===== config.mk =====
export PLATFORM = ihp-sg13g2
export DESIGN_NAME = memory_access_controller_flat
export DESIGN_NICKNAME = d
export VERILOG_FILES = /design/src/rtl/memory_access_controller_if.sv /design/src/rtl/memory_access_controller.sv /design/src/flat_wrapper.sv
export SDC_FILE = /design/constraint.sdc
export NUM_CORES = 1
export LEC_CHECK = 0
export BUFFER_PORTS_ARGS = -buffer_cell sg13g2_buf_2
export CORE_MARGIN = 35
export CORE_UTILIZATION = 45
export CTS_BUF_LIST = sg13g2_buf_4
export DETAILED_ROUTE_END_ITERATION = 8
export GPL_ROUTABILITY_DRIVEN = 1
export PLACE_DENSITY_LB_ADDON = 0.15
export SLEW_MARGIN = 25
export SYNTH_ARGS = -nofsm -noshare
export SYNTH_HDL_FRONTEND = slang
export SYNTH_SLANG_ARGS = --single-unit

===== constraint.sdc =====
create_clock -name clk -period 1.32 [get_ports clk]
set_input_delay 0 -clock clk [delete_from_list [all_inputs] [get_ports clk]]
set_output_delay 0 -clock clk [all_outputs]
set_load 0.01 [all_outputs]

===== src/rtl/memory_access_controller_if.sv =====
// Command, write-beat, read-return and memory-side signals of the memory access controller.
// The slave modport is the controller view; master is the view of whoever drives it.
interface memory_access_controller_if #(
  parameter int DATA_W = 8,
  parameter int ADDR_W = 3
);
  logic              cmd_valid;
  logic              cmd_ready;
  logic [1:0]        cmd_op;
  logic [ADDR_W-1:0] cmd_addr;
  logic [ADDR_W-1:0] cmd_len;
  logic [DATA_W-1:0] wr_data;
  logic              wr_valid;
  logic              wr_ready;
  logic [DATA_W-1:0] rd_data;
  logic              rd_valid;
  logic              busy;
  logic              done;
  logic [ADDR_W-1:0] mem_addr;
  logic              mem_cs;
  logic              mem_read;
  logic              mem_write;
  logic [DATA_W-1:0] mem_wdata;
  logic [DATA_W-1:0] mem_rdata;

  modport slave (
    input  cmd_valid, cmd_op, cmd_addr, cmd_len, wr_data, wr_valid, mem_rdata,
    output cmd_ready, wr_ready, rd_data, rd_valid, busy, done,
           mem_addr, mem_cs, mem_read, mem_write, mem_wdata
  );

  modport master (
    output cmd_valid, cmd_op, cmd_addr, cmd_len, wr_data, wr_valid, mem_rdata,
    input  cmd_ready, wr_ready, rd_data, rd_valid, busy, done,
           mem_addr, mem_cs, mem_read, mem_write, mem_wdata
  );
endinterface


===== src/rtl/memory_access_controller.sv =====
// Burst read/write/clear controller in front of a small single-port byte memory.
// Memory-side strobes are decoded from the state register so reset silences them at once.
module memory_access_controller #(
  parameter int DATA_W = 8,
  parameter int ADDR_W = 3
) (
  input  logic                        clk,
  input  logic                        reset,
  memory_access_controller_if.slave   bus
);

  localparam int CNT_W = ADDR_W + 1;
  localparam int DEPTH = 2 ** ADDR_W;

  typedef enum logic [2:0] {
    S_IDLE,
    S_READ,
    S_WRITE,
    S_CLEAR,
    S_DONE
  } state_e;

  typedef enum logic [1:0] {
    OP_READ  = 2'b00,
    OP_WRITE = 2'b01,
    OP_CLEAR = 2'b10,
    OP_NOP   = 2'b11
  } op_e;

  state_e            state_q, state_d;
  logic [ADDR_W-1:0] addr_q, addr_d;
  logic [CNT_W-1:0]  beats_q, beats_d;
  logic [DATA_W-1:0] rd_data_q, rd_data_d;
  logic              rd_valid_q, rd_valid_d;

  logic              last_beat;
  assign last_beat = (beats_q == CNT_W'(1));

  always_ff @(posedge clk or negedge reset) begin
    if (!reset) begin
      state_q    <= S_IDLE;
      addr_q     <= '0;
      beats_q    <= '0;
      rd_data_q  <= '0;
      rd_valid_q <= 1'b0;
    end else begin
      state_q    <= state_d;
      addr_q     <= addr_d;
      beats_q    <= beats_d;
      rd_data_q  <= rd_data_d;
      rd_valid_q <= rd_valid_d;
    end
  end

  always_comb begin
    state_d       = state_q;
    addr_d        = addr_q;
    beats_d       = beats_q;
    rd_data_d     = rd_data_q;
    rd_valid_d    = 1'b0;
    bus.cmd_ready = 1'b0;
    bus.wr_ready  = 1'b0;
    bus.done      = 1'b0;
    bus.busy      = (state_q != S_IDLE);
    bus.mem_addr  = '0;
    bus.mem_cs    = 1'b0;
    bus.mem_read  = 1'b0;
    bus.mem_write = 1'b0;
    bus.mem_wdata = '0;

    unique case (state_q)
      S_IDLE: begin
        bus.cmd_ready = 1'b1;
        if (bus.cmd_valid) begin
          addr_d  = bus.cmd_addr;
          beats_d = CNT_W'(bus.cmd_len) + CNT_W'(1);
          unique case (op_e'(bus.cmd_op))
            OP_READ:  state_d = S_READ;
            OP_WRITE: state_d = S_WRITE;
            OP_CLEAR: begin
              state_d = S_CLEAR;
              addr_d  = '0;
              beats_d = CNT_W'(DEPTH);
            end
            default:  state_d = S_DONE;
          endcase
        end
      end

      S_READ: begin
        bus.mem_cs   = 1'b1;
        bus.mem_read = 1'b1;
        bus.mem_addr = addr_q;
        rd_data_d    = bus.mem_rdata;
        rd_valid_d   = 1'b1;
        addr_d       = addr_q + ADDR_W'(1);
        beats_d      = beats_q - CNT_W'(1);
        if (last_beat) state_d = S_DONE;
      end

      S_WRITE: begin
        bus.wr_ready  = 1'b1;
        bus.mem_cs    = 1'b1;
        bus.mem_addr  = addr_q;
        bus.mem_wdata = bus.wr_data;
        bus.mem_write = bus.wr_valid;
        // An absent beat holds address and count so the burst resumes in place.
        if (bus.wr_valid) begin
          addr_d  = addr_q + ADDR_W'(1);
          beats_d = beats_q - CNT_W'(1);
          if (last_beat) state_d = S_DONE;
        end
      end

      S_CLEAR: begin
        bus.mem_cs    = 1'b1;
        bus.mem_write = 1'b1;
        bus.mem_addr  = addr_q;
        addr_d        = addr_q + ADDR_W'(1);
        beats_d       = beats_q - CNT_W'(1);
        if (last_beat) state_d = S_DONE;
      end

      S_DONE: begin
        bus.done = 1'b1;
        state_d  = S_IDLE;
      end

      default: state_d = S_IDLE;
    endcase
  end

  assign bus.rd_data  = rd_data_q;
  assign bus.rd_valid = rd_valid_q;

endmodule

===== src/flat_wrapper.sv =====
// flat-port wrapper written by rule: the top's interface ports become plain ports
module memory_access_controller_flat 
#(
  parameter int DATA_W = 8,
  parameter int ADDR_W = 3
)
  (clk, reset, bus_cmd_valid, bus_cmd_op, bus_cmd_addr, bus_cmd_len, bus_wr_data, bus_wr_valid, bus_mem_rdata, bus_cmd_ready, bus_wr_ready, bus_rd_data, bus_rd_valid, bus_busy, bus_done, bus_mem_addr, bus_mem_cs, bus_mem_read, bus_mem_write, bus_mem_wdata);
  memory_access_controller_if #(.DATA_W(DATA_W), .ADDR_W(ADDR_W)) bus_i ();
  input  logic clk;
  input  logic reset;
  input wire logic [$bits(bus_i.cmd_valid)-1:0] bus_cmd_valid;
  input wire logic [$bits(bus_i.cmd_op)-1:0] bus_cmd_op;
  input wire logic [$bits(bus_i.cmd_addr)-1:0] bus_cmd_addr;
  input wire logic [$bits(bus_i.cmd_len)-1:0] bus_cmd_len;
  input wire logic [$bits(bus_i.wr_data)-1:0] bus_wr_data;
  input wire logic [$bits(bus_i.wr_valid)-1:0] bus_wr_valid;
  input wire logic [$bits(bus_i.mem_rdata)-1:0] bus_mem_rdata;
  output wire logic [$bits(bus_i.cmd_ready)-1:0] bus_cmd_ready;
  output wire logic [$bits(bus_i.wr_ready)-1:0] bus_wr_ready;
  output wire logic [$bits(bus_i.rd_data)-1:0] bus_rd_data;
  output wire logic [$bits(bus_i.rd_valid)-1:0] bus_rd_valid;
  output wire logic [$bits(bus_i.busy)-1:0] bus_busy;
  output wire logic [$bits(bus_i.done)-1:0] bus_done;
  output wire logic [$bits(bus_i.mem_addr)-1:0] bus_mem_addr;
  output wire logic [$bits(bus_i.mem_cs)-1:0] bus_mem_cs;
  output wire logic [$bits(bus_i.mem_read)-1:0] bus_mem_read;
  output wire logic [$bits(bus_i.mem_write)-1:0] bus_mem_write;
  output wire logic [$bits(bus_i.mem_wdata)-1:0] bus_mem_wdata;
  assign bus_i.cmd_valid = bus_cmd_valid;
  assign bus_i.cmd_op = bus_cmd_op;
  assign bus_i.cmd_addr = bus_cmd_addr;
  assign bus_i.cmd_len = bus_cmd_len;
  assign bus_i.wr_data = bus_wr_data;
  assign bus_i.wr_valid = bus_wr_valid;
  assign bus_i.mem_rdata = bus_mem_rdata;
  assign bus_cmd_ready = bus_i.cmd_ready;
  assign bus_wr_ready = bus_i.wr_ready;
  assign bus_rd_data = bus_i.rd_data;
  assign bus_rd_valid = bus_i.rd_valid;
  assign bus_busy = bus_i.busy;
  assign bus_done = bus_i.done;
  assign bus_mem_addr = bus_i.mem_addr;
  assign bus_mem_cs = bus_i.mem_cs;
  assign bus_mem_read = bus_i.mem_read;
  assign bus_mem_write = bus_i.mem_write;
  assign bus_mem_wdata = bus_i.mem_wdata;
  memory_access_controller #(.DATA_W(DATA_W), .ADDR_W(ADDR_W)) u_core (.clk(clk), .reset(reset), .bus(bus_i));
endmodule

==> results of run 1 <==
## power groups by stage
stage	combinational, uW	clock, uW	sequential (uW)
3_5_place_dp	1250	0	1330
2_1_floorplan	845	0	1320
6_report	1240	271	1320
5_1_grt	1380	302	1350
4_1_cts	1260	277	1320
3_3_place_gp	1230	0	1320
## logic make-up after synthesis
| kind of cell | Yosys count | share of synthesized area (%) |
|---|---|---|
| xor+xnor | 3 | 2.25 |
| mux | 9 | 8.44 |
| buf+inv | 13 | 7.51 |
| compound gates | 24 | 12.7 |
| flops | 19 | 48.1 |
| simple gates | 46 | 21.0 |
## what timing repair did
item | CTS | global route
endpoints found under the hold margin | 1 | 2
setup buffers | 0 | 0
hold buffers | 1 | 2
## per-stage QoR
stage	std cells	utilization (%)	cell area (sq um)	hold slack, ns
2_1_floorplan	114	-	1930	0.0707
3_3_place_gp	171	60.5	2390	0.197
3_5_place_dp	171	60.5	2390	0.196
4_1_cts	178	62.9	2480	0.00354
5_1_grt	180	63.7	2510	0.000217
6_report	180	63.7	2510	0.0113
## final timing paths
kind                                                endpoint  slack (ns)  cells after the start
setup / recovery                            bus_mem_wdata[2]        0.21                      6
setup reg to reg               u_core.beats_q[2]$_DFFE_PN0P_        0.27                      6
min in group clk           u_core.bus.rd_data[3]$_DFFE_PN0P_        0.01                      2
max in group asynchronous      u_core.beats_q[3]$_DFFE_PN0P_        1.02                      2
hold / removal                 u_core.state_q[2]$_DFFE_PN0P_        0.01                      1
hold reg to reg            u_core.bus.rd_data[7]$_DFFE_PN0P_        0.32                      1
## metal layers
| metal | GRT usage, % | wire, um | vias up |
|---|---|---|---|
| Metal1 | - | - | 536 |
| Metal2 | 8.66 | 2510 | 463 |
| Metal3 | 7.29 | 2760 | 10 |
| Metal4 | 0 | 26 | 0 |
| Metal5 | 0 | 0 | - |
## final cells by class
type	instances	area (sq um)
clock inverters	1	5.44
flip-flops and latches	19	931
repair buffers	66	604
inverters	7	43.5
fillers	208	1430
multi-input cells	82	858
clock buffers	5	72.6
## synthesized netlist by cell type
master and number:
a221oi_1 2, a21oi_1 4, a21o_1 1, or2_1 1, nor2_1 12, a22oi_1 4
a21oi_2 1, buf_1 1, nor4_1 1, inv_1 6, inv_4 1, buf_2 1
and2_1 14, xor2_1 1, nor3_1 2, dfrbpq_1 19, nor2b_1 2, or3_2 2
nand3_1 3, buf_8 3, nand2_1 5, o21ai_1 12, nand3b_1 2, nand2b_1 2
buf_4 1, mux2_1 9, xnor2_1 2
## sequential cells by signal, summed over array words and instances, names as in the netlist
| name | flops |
|---|---|
| u_core.bus.rd_data | 8 |
| u_core.bus.rd_valid | 1 |
| u_core.addr_q | 3 |
| u_core.state_q | 3 |
| u_core.beats_q | 4 |
==> impl_metrics.py, run 1 <==
metrics = {
    "synthesis": {
        "ys_seq_area_share_pct": 48.1,
        "ys_warn_count": 1,
        "syn_area_sq_um": 1930,
        "synthesis.nets": 142,
        "yosysTopAreaCell": "dfrbpq_1",
        "synth_cell_types": 27,
        "syn_inst": 114,
        "synthTopCellsByArea": "dfrbpq_1 (48%), mux2_1 (8.4%), and2_1 (6.6%)",
        "synth_top_area_share_pct": 48.1,
        "ys_seq_elements": 19,
        "avgSynthCellArea_sq_um": 17.0,
    },
    "cells_and_area": {
        "area_growth_syn_to_layout_pct": 30.0,
        "final_common_cell": "buf_2",
        "drive_above_1_share_pct": 35.0,
        "layout_common_cells": "buf_2 (54), dfrbpq_1 (19), and2_1 (14), nor2_1 (12), o21ai_1 (12)",
        "fin_nets": 209,
        "diodes": 0,
    },
    "timing": {
        "post-route-min-period_ns": 1.11,
        "fin_ws_ns": 0.210,
        "slew_violations": 0,
        "rsz0062_at_grt": "false",
        "slew-limit-headroom_pct": 89.1,
        "drv_fanout": 0,
        "skew_ns": 0.00255,
        "worstMarginPinSlew_ns": 0.274,
        "period_share_pct": 84.1,
        "tns_ns": 0,
        "max_freq_mhz": 901,
        "hold_viol": 0,
        "setup_violations": 0,
    },
    "grt": {
        "grt_usage_pct": 3.96,
        "grt_pass1_vias": 1026,
        "grt_pass1_wl_um": 7600,
        "grt_max_degree": 9,
        "overflow": 0,
        "antenna_found_initial": 0,
    },
    "floorplanning": {
        "taps": 0,
        "die_h_um": 136,
        "coreArea_sq_um": 3950,
        "die-area_sq_um": 18400,
        "die_x_um": 136,
        "rows": 16,
        "floorplan.initialDensity_pct": 49.0,
        "boundaryPins": 55,
    },
    "critical_path": {
        "crit_buf_inv": 3,
        "startpoint_type": "flip-flop",
        "path_common_cell": "buf_1",
        "critPathRequiredTime_ns": 1.32,
        "cp_slowest_cell": "dfrbpq_1",
        "crit_arrival_ns": 1.11,
        "path_class": "reg2out",
        "crit_start": "u_core.state_q[1]$_DFFE_PN0P_",
        "cpLargestDelayFamily": "buffers and inverters",
        "critical_path.endpoint_type": "output port",
        "crit_chain": "buf_1, nand2_1, nor2_1, buf_1, and2_1, buf_2",
        "crit_path_max_incr_delay_ns": 0.23,
        "timing.rr.start": "u_core.state_q[0]$_DFFE_PN0P_",
        "crit_fanout": 8,
    },
    "placement": {
        "dp_slack_ns": 0.297,
        "dp_hpwl_um": 4530,
        "gp_congestion": 0.605,
        "io_buffers": 54,
    },
    "pwr": {
        "pwr-share-clk_pct": 9.6,
        "power_density_nw_per_um2": 1130,
        "p_seq_share_pct": 46.7,
        "swShare_pct": 32.3,
        "p_leak_uw": 0.106,
        "switchingPower_uw": 914,
        "ir_drop_mv": 6.76,
        "total_power_uw": 2830,
        "p_comb_share_pct": 43.7,
        "p_int_uw": 1920,
    },
    "clock_network": {
        "cts-root-buf": "buf_4",
        "clk_path_buf_depth": 2,
        "ctsResizeCount": 0,
        "cts_tree": "built",
        "cts_max_level": 2,
        "numClockSinks": 19,
        "cts_made_buffers": 5,
        "cts.clk_slew.worst_paths_ns": 0.04,
        "clkLatencyLatePin_ns": 0.19,
    },
    "run": {
        "max_cap_viol_count": 0,
    },
    "drt": {
        "avgRoutedWirePerCell_um": 29.4,
        "routed_wl_um": 5290,
        "via_count": 1009,
        "ant_nets": 0,
        "drt_pass1_iterations": 4,
        "drtIter0Drc": 43,
        "vias_per_cell": 5.61,
        "drcViolationCount": 0,
    },
    "status": {
        "status": "finished clean",
    },
    "worst_hold_path": {
        "hp-class": "in2async",
    },
}
No activity file was read; power rests on OpenSTA's default activity.
==> run 2, diff against run 1 <==
--- a/config.mk
+++ b/config.mk
@@ -7,7 +7,7 @@
 export LEC_CHECK = 0
 export BUFFER_PORTS_ARGS = -buffer_cell sg13g2_buf_2
 export CORE_MARGIN = 35
-export CORE_UTILIZATION = 45
+export CORE_UTILIZATION = 44
 export CTS_BUF_LIST = sg13g2_buf_4
 export DETAILED_ROUTE_END_ITERATION = 8
 export GPL_ROUTABILITY_DRIVEN = 1
==> constraint.sdc (replaced) <==
create_clock -name clk -period 1 [get_ports clk]
set_input_delay 0 -clock clk [delete_from_list [all_inputs] [get_ports clk]]
set_output_delay 0 -clock clk [all_outputs]
set_load 0.01 [all_outputs]
==> run 2 against run 1 <==
Against the previous run:
- non-clock buffer count shrank 1
- final area fell by 0.22%
- worst setup slack got worse by 0.15 ns
- clock skew is 0.0021 ns higher
- largest cell class unchanged
==> impl_metrics.py, run 2 (synthesis gave the netlist of run 1 again) <==
metrics = {
    "status": {
        "status": "finished clean",
    },
    "clock_network": {
        "cts_tree": "built",
        "clkLatencyLatePin_ns": 0.19,
        "numClockSinks": 19,
        "cts_made_buffers": 5,
        "cts.clk_slew.worst_paths_ns": 0.04,
        "cts_max_level": 2,
        "clk_path_buf_depth": 2,
        "cts-root-buf": "buf_4",
    },
    "drt": {
        "highest_layer": "Metal4",
        "metal4_length_um": 56,
        "metal3_wirelength_um": 2950,
        "via_count": 983,
        "drcViolationCount": 0,
        "drtIter0Drc": 56,
        "avgRoutedWirePerCell_um": 29.1,
        "wl_metal2_um": 2200,
        "ant_nets": 0,
        "routed_wl_um": 5200,
        "drt_pass1_iterations": 4,
        "vias_per_cell": 5.49,
    },
    "cells_and_area": {
        "final_util_pct": 62.6,
        "final_common_cell": "buf_2",
        "fin_nets": 208,
        "largest_register_ffs": 8,
        "fin_cells": 179,
        "final.fill_count": 231,
        "area_growth_syn_to_layout_pct": 29.7,
        "diodes": 0,
        "layout_common_cells": "buf_2 (57), dfrbpq_1 (18), and2_1 (13), o21ai_1 (12), nor2_1 (10)",
        "drive_above_1_share_pct": 40.8,
    },
    "worst_hold_path": {
        "hp-class": "in2reg",
    },
    "floorplanning": {
        "die-area_sq_um": 18600,
        "rows": 16,
        "die_x_um": 136,
        "coreArea_sq_um": 4010,
        "boundaryPins": 55,
        "die_h_um": 136,
        "floorplan.initialDensity_pct": 48.3,
        "taps": 0,
    },
    "pwr": {
        "power_density_nw_per_um2": 1510,
        "ir_drop_mv": 13.3,
        "p_leak_uw": 0.107,
        "p_comb_share_pct": 44.8,
        "p_int_uw": 2580,
        "switchingPower_uw": 1220,
        "p_seq_share_pct": 45.8,
        "pwr-share-clk_pct": 9.4,
        "swShare_pct": 32.1,
    },
    "critical_path": {
        "critical_path.endpoint_type": "flip-flop",
        "startpoint_type": "flip-flop",
        "crit_path_max_incr_delay_ns": 0.22,
        "cpLargestDelayFamily": "compound AO/OA/AOI/OAI gates",
        "crit_fanout": 8,
        "critPathRequiredTime_ns": 1.07,
        "crit_chain": "or3_2, buf_1, a221oi_1, a21oi_2",
        "path_class": "reg2reg",
        "crit_arrival_ns": 1.01,
        "crit_buf_inv": 1,
        "cp_slowest_cell": "dfrbpq_1",
    },
    "timing": {
        "tns_ns": 0,
        "setup_violations": 0,
        "worstMarginPinSlew_ns": 0.215,
        "skew_ns": 0.00466,
        "max_freq_mhz": 1060,
        "post-route-min-period_ns": 0.942,
        "slew_violations": 0,
        "period_share_pct": 94.2,
        "drv_fanout": 0,
        "hold_viol": 0,
        "slew-limit-headroom_pct": 91.4,
        "whs_ns": 0.00892,
        "rsz0062_at_grt": "false",
    },
    "grt": {
        "overflow": 0,
        "grt_pass1_wl_um": 7570,
        "grt_usage_pct": 3.90,
        "antenna_found_initial": 0,
        "grt_pass1_vias": 1048,
        "grt_max_degree": 9,
    },
    "placement": {
        "gp_congestion": 0.590,
        "io_buffers": 54,
        "dp.cells": 173,
        "dp_hpwl_um": 4500,
    },
    "run": {
        "max_cap_viol_count": 0,
    },
}
## run 2: cell types whose count changed in the layout (fill, tap and decap cells not counted), sizes merged
cell         delta
dlygate4sd3     -3
buf             +2
## run 2: final cells by class
class	count	area (sq um)	share of cell area, %
clock buffers	5	72.6	2.89
repair buffers	65	582	23.2
inverters	7	45.4	1.81
clock inverters	1	5.44	0.217
multi-input cells	82	871	34.7
flip-flops and latches	19	933	37.2
## run 2: path summary, 6_finish.rpt
check,to,from,slack (ns),depth (start not counted)
worst max-delay path,u_core.beats_q[0]$_DFFE_PN0P_,u_core.state_q[2]$_DFFE_PN0P_,0.06,4
worst min-delay path,u_core.bus.rd_data[2]$_DFFE_PN0P_,bus_mem_rdata[2],0.009,2
worst max register to register,u_core.beats_q[0]$_DFFE_PN0P_,u_core.state_q[2]$_DFFE_PN0P_,0.06,4
worst min register to register,u_core.addr_q[2]$_DFFE_PN0P_,u_core.addr_q[2]$_DFFE_PN0P_,0.31,2
max in group asynchronous,u_core.bus.rd_data[3]$_DFFE_PN0P_,reset,0.66,2
min in group asynchronous,u_core.state_q[1]$_DFFE_PN0P_,reset,0.05,1
## run 2: power by group through the flow
stage / sequential [uW] / clock [uW] / combinational [uW]
after floorplan: 1740 / 0 / 1120
after global placement: 1730 / 0 / 1650
after detailed placement: 1750 / 0 / 1670
after CTS: 1740 / 365 / 1690
after global routing: 1780 / 393 / 1880
final: 1740 / 357 / 1700
## run 2: metrics by stage
stage / power (uW) / area, sq um / setup WS [ns]
floorplan: 2850 / 1930 / 0.00109
global placement: 3380 / 2410 / 0.0845
detailed placement: 3420 / 2410 / 0.0497
CTS: 3800 / 2490 / 0.00219
global route: 4050 / 2510 / 0.00155
finish: 3800 / 2510 / 0.0578
## run 2: repair_timing
action / CTS / global route
setup buffers: 0 / 0
pin swaps: 0 / 1
setup endpoints to repair: 8 / 12
gates resized for setup: 3 / 6
hold buffers: 0 / 0
## run 2: per-layer routing
| layer | global-route usage [%] | vias up |
|---|---|---|
| Metal1 | - | 531 |
| Metal2 | 7.59 | 440 |
| Metal3 | 7.93 | 12 |
| Metal4 | 0 | 0 |
| Metal5 | 0 | - |
## run 2: worst reg2reg max path: stages (launching register included)
cell and delay [ns]:
dfrbpq_1 0.22, or3_2 0.21, buf_1 0.15, a221oi_1 0.19, a21oi_2 0.05
==> run 3, diff against run 2 <==
--- a/config.mk
+++ b/config.mk
@@ -11,7 +11,8 @@
 export CTS_BUF_LIST = sg13g2_buf_4
 export DETAILED_ROUTE_END_ITERATION = 8
 export GPL_ROUTABILITY_DRIVEN = 1
-export PLACE_DENSITY_LB_ADDON = 0.15
+export PLACE_DENSITY = 0.78
+export SKIP_LAST_GASP = 1
 export SLEW_MARGIN = 25
 export SYNTH_ARGS = -nofsm -noshare
 export SYNTH_HDL_FRONTEND = slang
==> run 3 against run 2 <==
Against the previous run:
- worst setup slack lost 0.053 ns
- maximum frequency shrank 5.4%
- critical endpoint unchanged
- wire length grew 8.0%
- sequential power is essentially flat
- non-clock buffer count grew 8
- critical path type unchanged
- critical path depth is the same
- total power grew 6.4%
- core utilization grew 3.0 points
- worst hold slack gained 0.00052 ns
==> impl_metrics.py, run 3 (synthesis gave the netlist of run 1 again) <==
metrics = {
    "worst_hold_path": {
        "hp-class": "in2reg",
    },
    "clock_network": {
        "clkLatencyLatePin_ns": 0.19,
        "cts_tree": "built",
        "cts_made_buffers": 5,
        "cts.clk_slew.worst_paths_ns": 0.04,
        "clk_path_buf_depth": 2,
        "cts-root-buf": "buf_4",
        "numClockSinks": 19,
        "cts_max_level": 2,
    },
    "drt": {
        "routed_wl_um": 5620,
        "vias_per_cell": 5.65,
        "avgRoutedWirePerCell_um": 30.0,
        "drcViolationCount": 0,
        "drt_pass1_iterations": 4,
        "drtIter0Drc": 52,
        "ant_nets": 0,
        "via_count": 1057,
    },
    "critical_path": {
        "crit_fanout": 8,
        "critPathRequiredTime_ns": 1.06,
        "critical_path.endpoint_type": "flip-flop",
        "path_class": "reg2reg",
        "crit_arrival_ns": 1.06,
        "startpoint_type": "flip-flop",
    },
    "floorplanning": {
        "die_h_um": 136,
        "die_x_um": 136,
        "coreArea_sq_um": 4010,
        "floorplan.initialDensity_pct": 48.3,
        "boundaryPins": 55,
        "rows": 16,
        "taps": 0,
        "die-area_sq_um": 18600,
    },
    "timing": {
        "slew_violations": 0,
        "slew-limit-headroom_pct": 90.0,
        "max_freq_mhz": 1000,
        "post-route-min-period_ns": 0.996,
        "skew_ns": 0.00326,
        "worstMarginPinSlew_ns": 0.251,
        "drv_fanout": 0,
        "setup_violations": 0,
        "whs_ns": 0.00944,
        "period_share_pct": 99.6,
        "tns_ns": 0,
        "hold_viol": 0,
    },
    "placement": {
        "gp_congestion": 0.554,
        "dp_hpwl_um": 4680,
        "io_buffers": 54,
        "dpl_cell_area_sq_um": 2440,
    },
    "run": {
        "max_cap_viol_count": 0,
    },
    "status": {
        "status": "finished clean",
    },
    "grt": {
        "grt_pass1_vias": 1109,
        "grt_pass1_wl_um": 7880,
        "antenna_found_initial": 0,
        "grt.busiest_layer": "Metal2",
        "overflow": 0,
        "gr-usage-metal4_pct": 0,
        "grtUsagemetal2_pct": 10.3,
        "grtUsagemetal3_pct": 6.29,
        "grt_max_degree": 9,
        "grt_usage_pct": 4.03,
    },
    "cells_and_area": {
        "diodes": 0,
        "design_area_sq_um": 2630,
        "fin_nets": 216,
        "area_growth_syn_to_layout_pct": 35.9,
        "final_common_cell": "buf_2",
        "final_util_pct": 65.6,
        "drive_above_1_share_pct": 40.1,
        "layout_common_cells": "buf_2 (55), dfrbpq_1 (17), and2_1 (14), o21ai_1 (12), buf_1 (12)",
        "largest_register_ffs": 8,
    },
    "pwr": {
        "p_leak_uw": 0.105,
        "ir_drop_mv": 9.50,
        "power_density_nw_per_um2": 1540,
    },
}
==> run 3: changes by cell type in the layout (fill, tap and decap cells not counted) <==
| cell | change |
|---|---|
| buf_1 | +5 |
| buf_8 | +3 |
| buf_2 | -2 |
| and2_1 | +1 |
| and2_2 | -1 |
| buf_4 | +1 |
| dfrbpq_1 | -1 |
| dfrbpq_2 | +1 |
| dlygate4sd3_1 | +1 |
==> run 3: area by class of cell <==
class,count,area [sq um]
clock buffers,5,72.6
clock inverters,1,5.44
fillers,206,1380
inverters,7,45.4
multi-input cells,82,869
flip-flops and latches,19,934
repair buffers,73,702
==> run 3: worst max-delay path: stages, from the launching register on <==
cell      delay [ns]
dfrbpq_1        0.22
or3_2           0.20
buf_1           0.16
a221oi_1        0.23
a21oi_2         0.07
==> run 3: routing by layer <==
| metal | share of wire (%) | vias up | routed length, um |
|---|---|---|---|
| Metal1 | - | 552 | - |
| Metal3 | 41 | 16 | 2290 |
| Metal2 | 58 | 489 | 3240 |
| Metal5 | 0 | - | 0 |
| Metal4 | 1.5 | 0 | 83 |
==> run 3: power breakdown <==
part / internal, uW / switching [uW] / total [uW]
Clock: 187 / 167 / 354
Sequential: 1570 / 167 / 1740
Combinational: 975 / 971 / 1950
==> run 3: worst paths after layout <==
kind,slack [ns],from,cells past startpoint,endpoint
setup / recovery,0.004,u_core.state_q[0]$_DFFE_PN0P_,4,u_core.beats_q[0]$_DFFE_PN0P_
hold / removal,0.009,bus_mem_rdata[1],2,u_core.bus.rd_data[1]$_DFFE_PN0P_
setup reg to reg,0.004,u_core.state_q[0]$_DFFE_PN0P_,4,u_core.beats_q[0]$_DFFE_PN0P_
hold reg to reg,0.32,u_core.addr_q[2]$_DFFE_PN0P_,2,u_core.addr_q[2]$_DFFE_PN0P_
max in group asynchronous,0.69,reset,2,u_core.bus.rd_data[5]$_DFFE_PN0P_
min in group asynchronous,0.02,reset,1,u_core.state_q[1]$_DFFE_PN0P_
==> run 3: per-stage QoR <==
stage	power [uW]	std cells	setup slack, ns
final	4040	187	0.00444
after global routing	4310	187	-0.0140
after CTS	3930	182	-0.00232
after detailed placement	3510	175	0.0287
after global placement	3460	175	0.0805
after floorplan	2850	114	0.00109
==> run 3: repair_timing <==
action	in CTS	in global routing
resized for setup	4	8
setup endpoints to repair	8	16
hold buffers	0	1
pin swaps	1	1
endpoints found under the hold margin	0	1
setup buffers	1	4
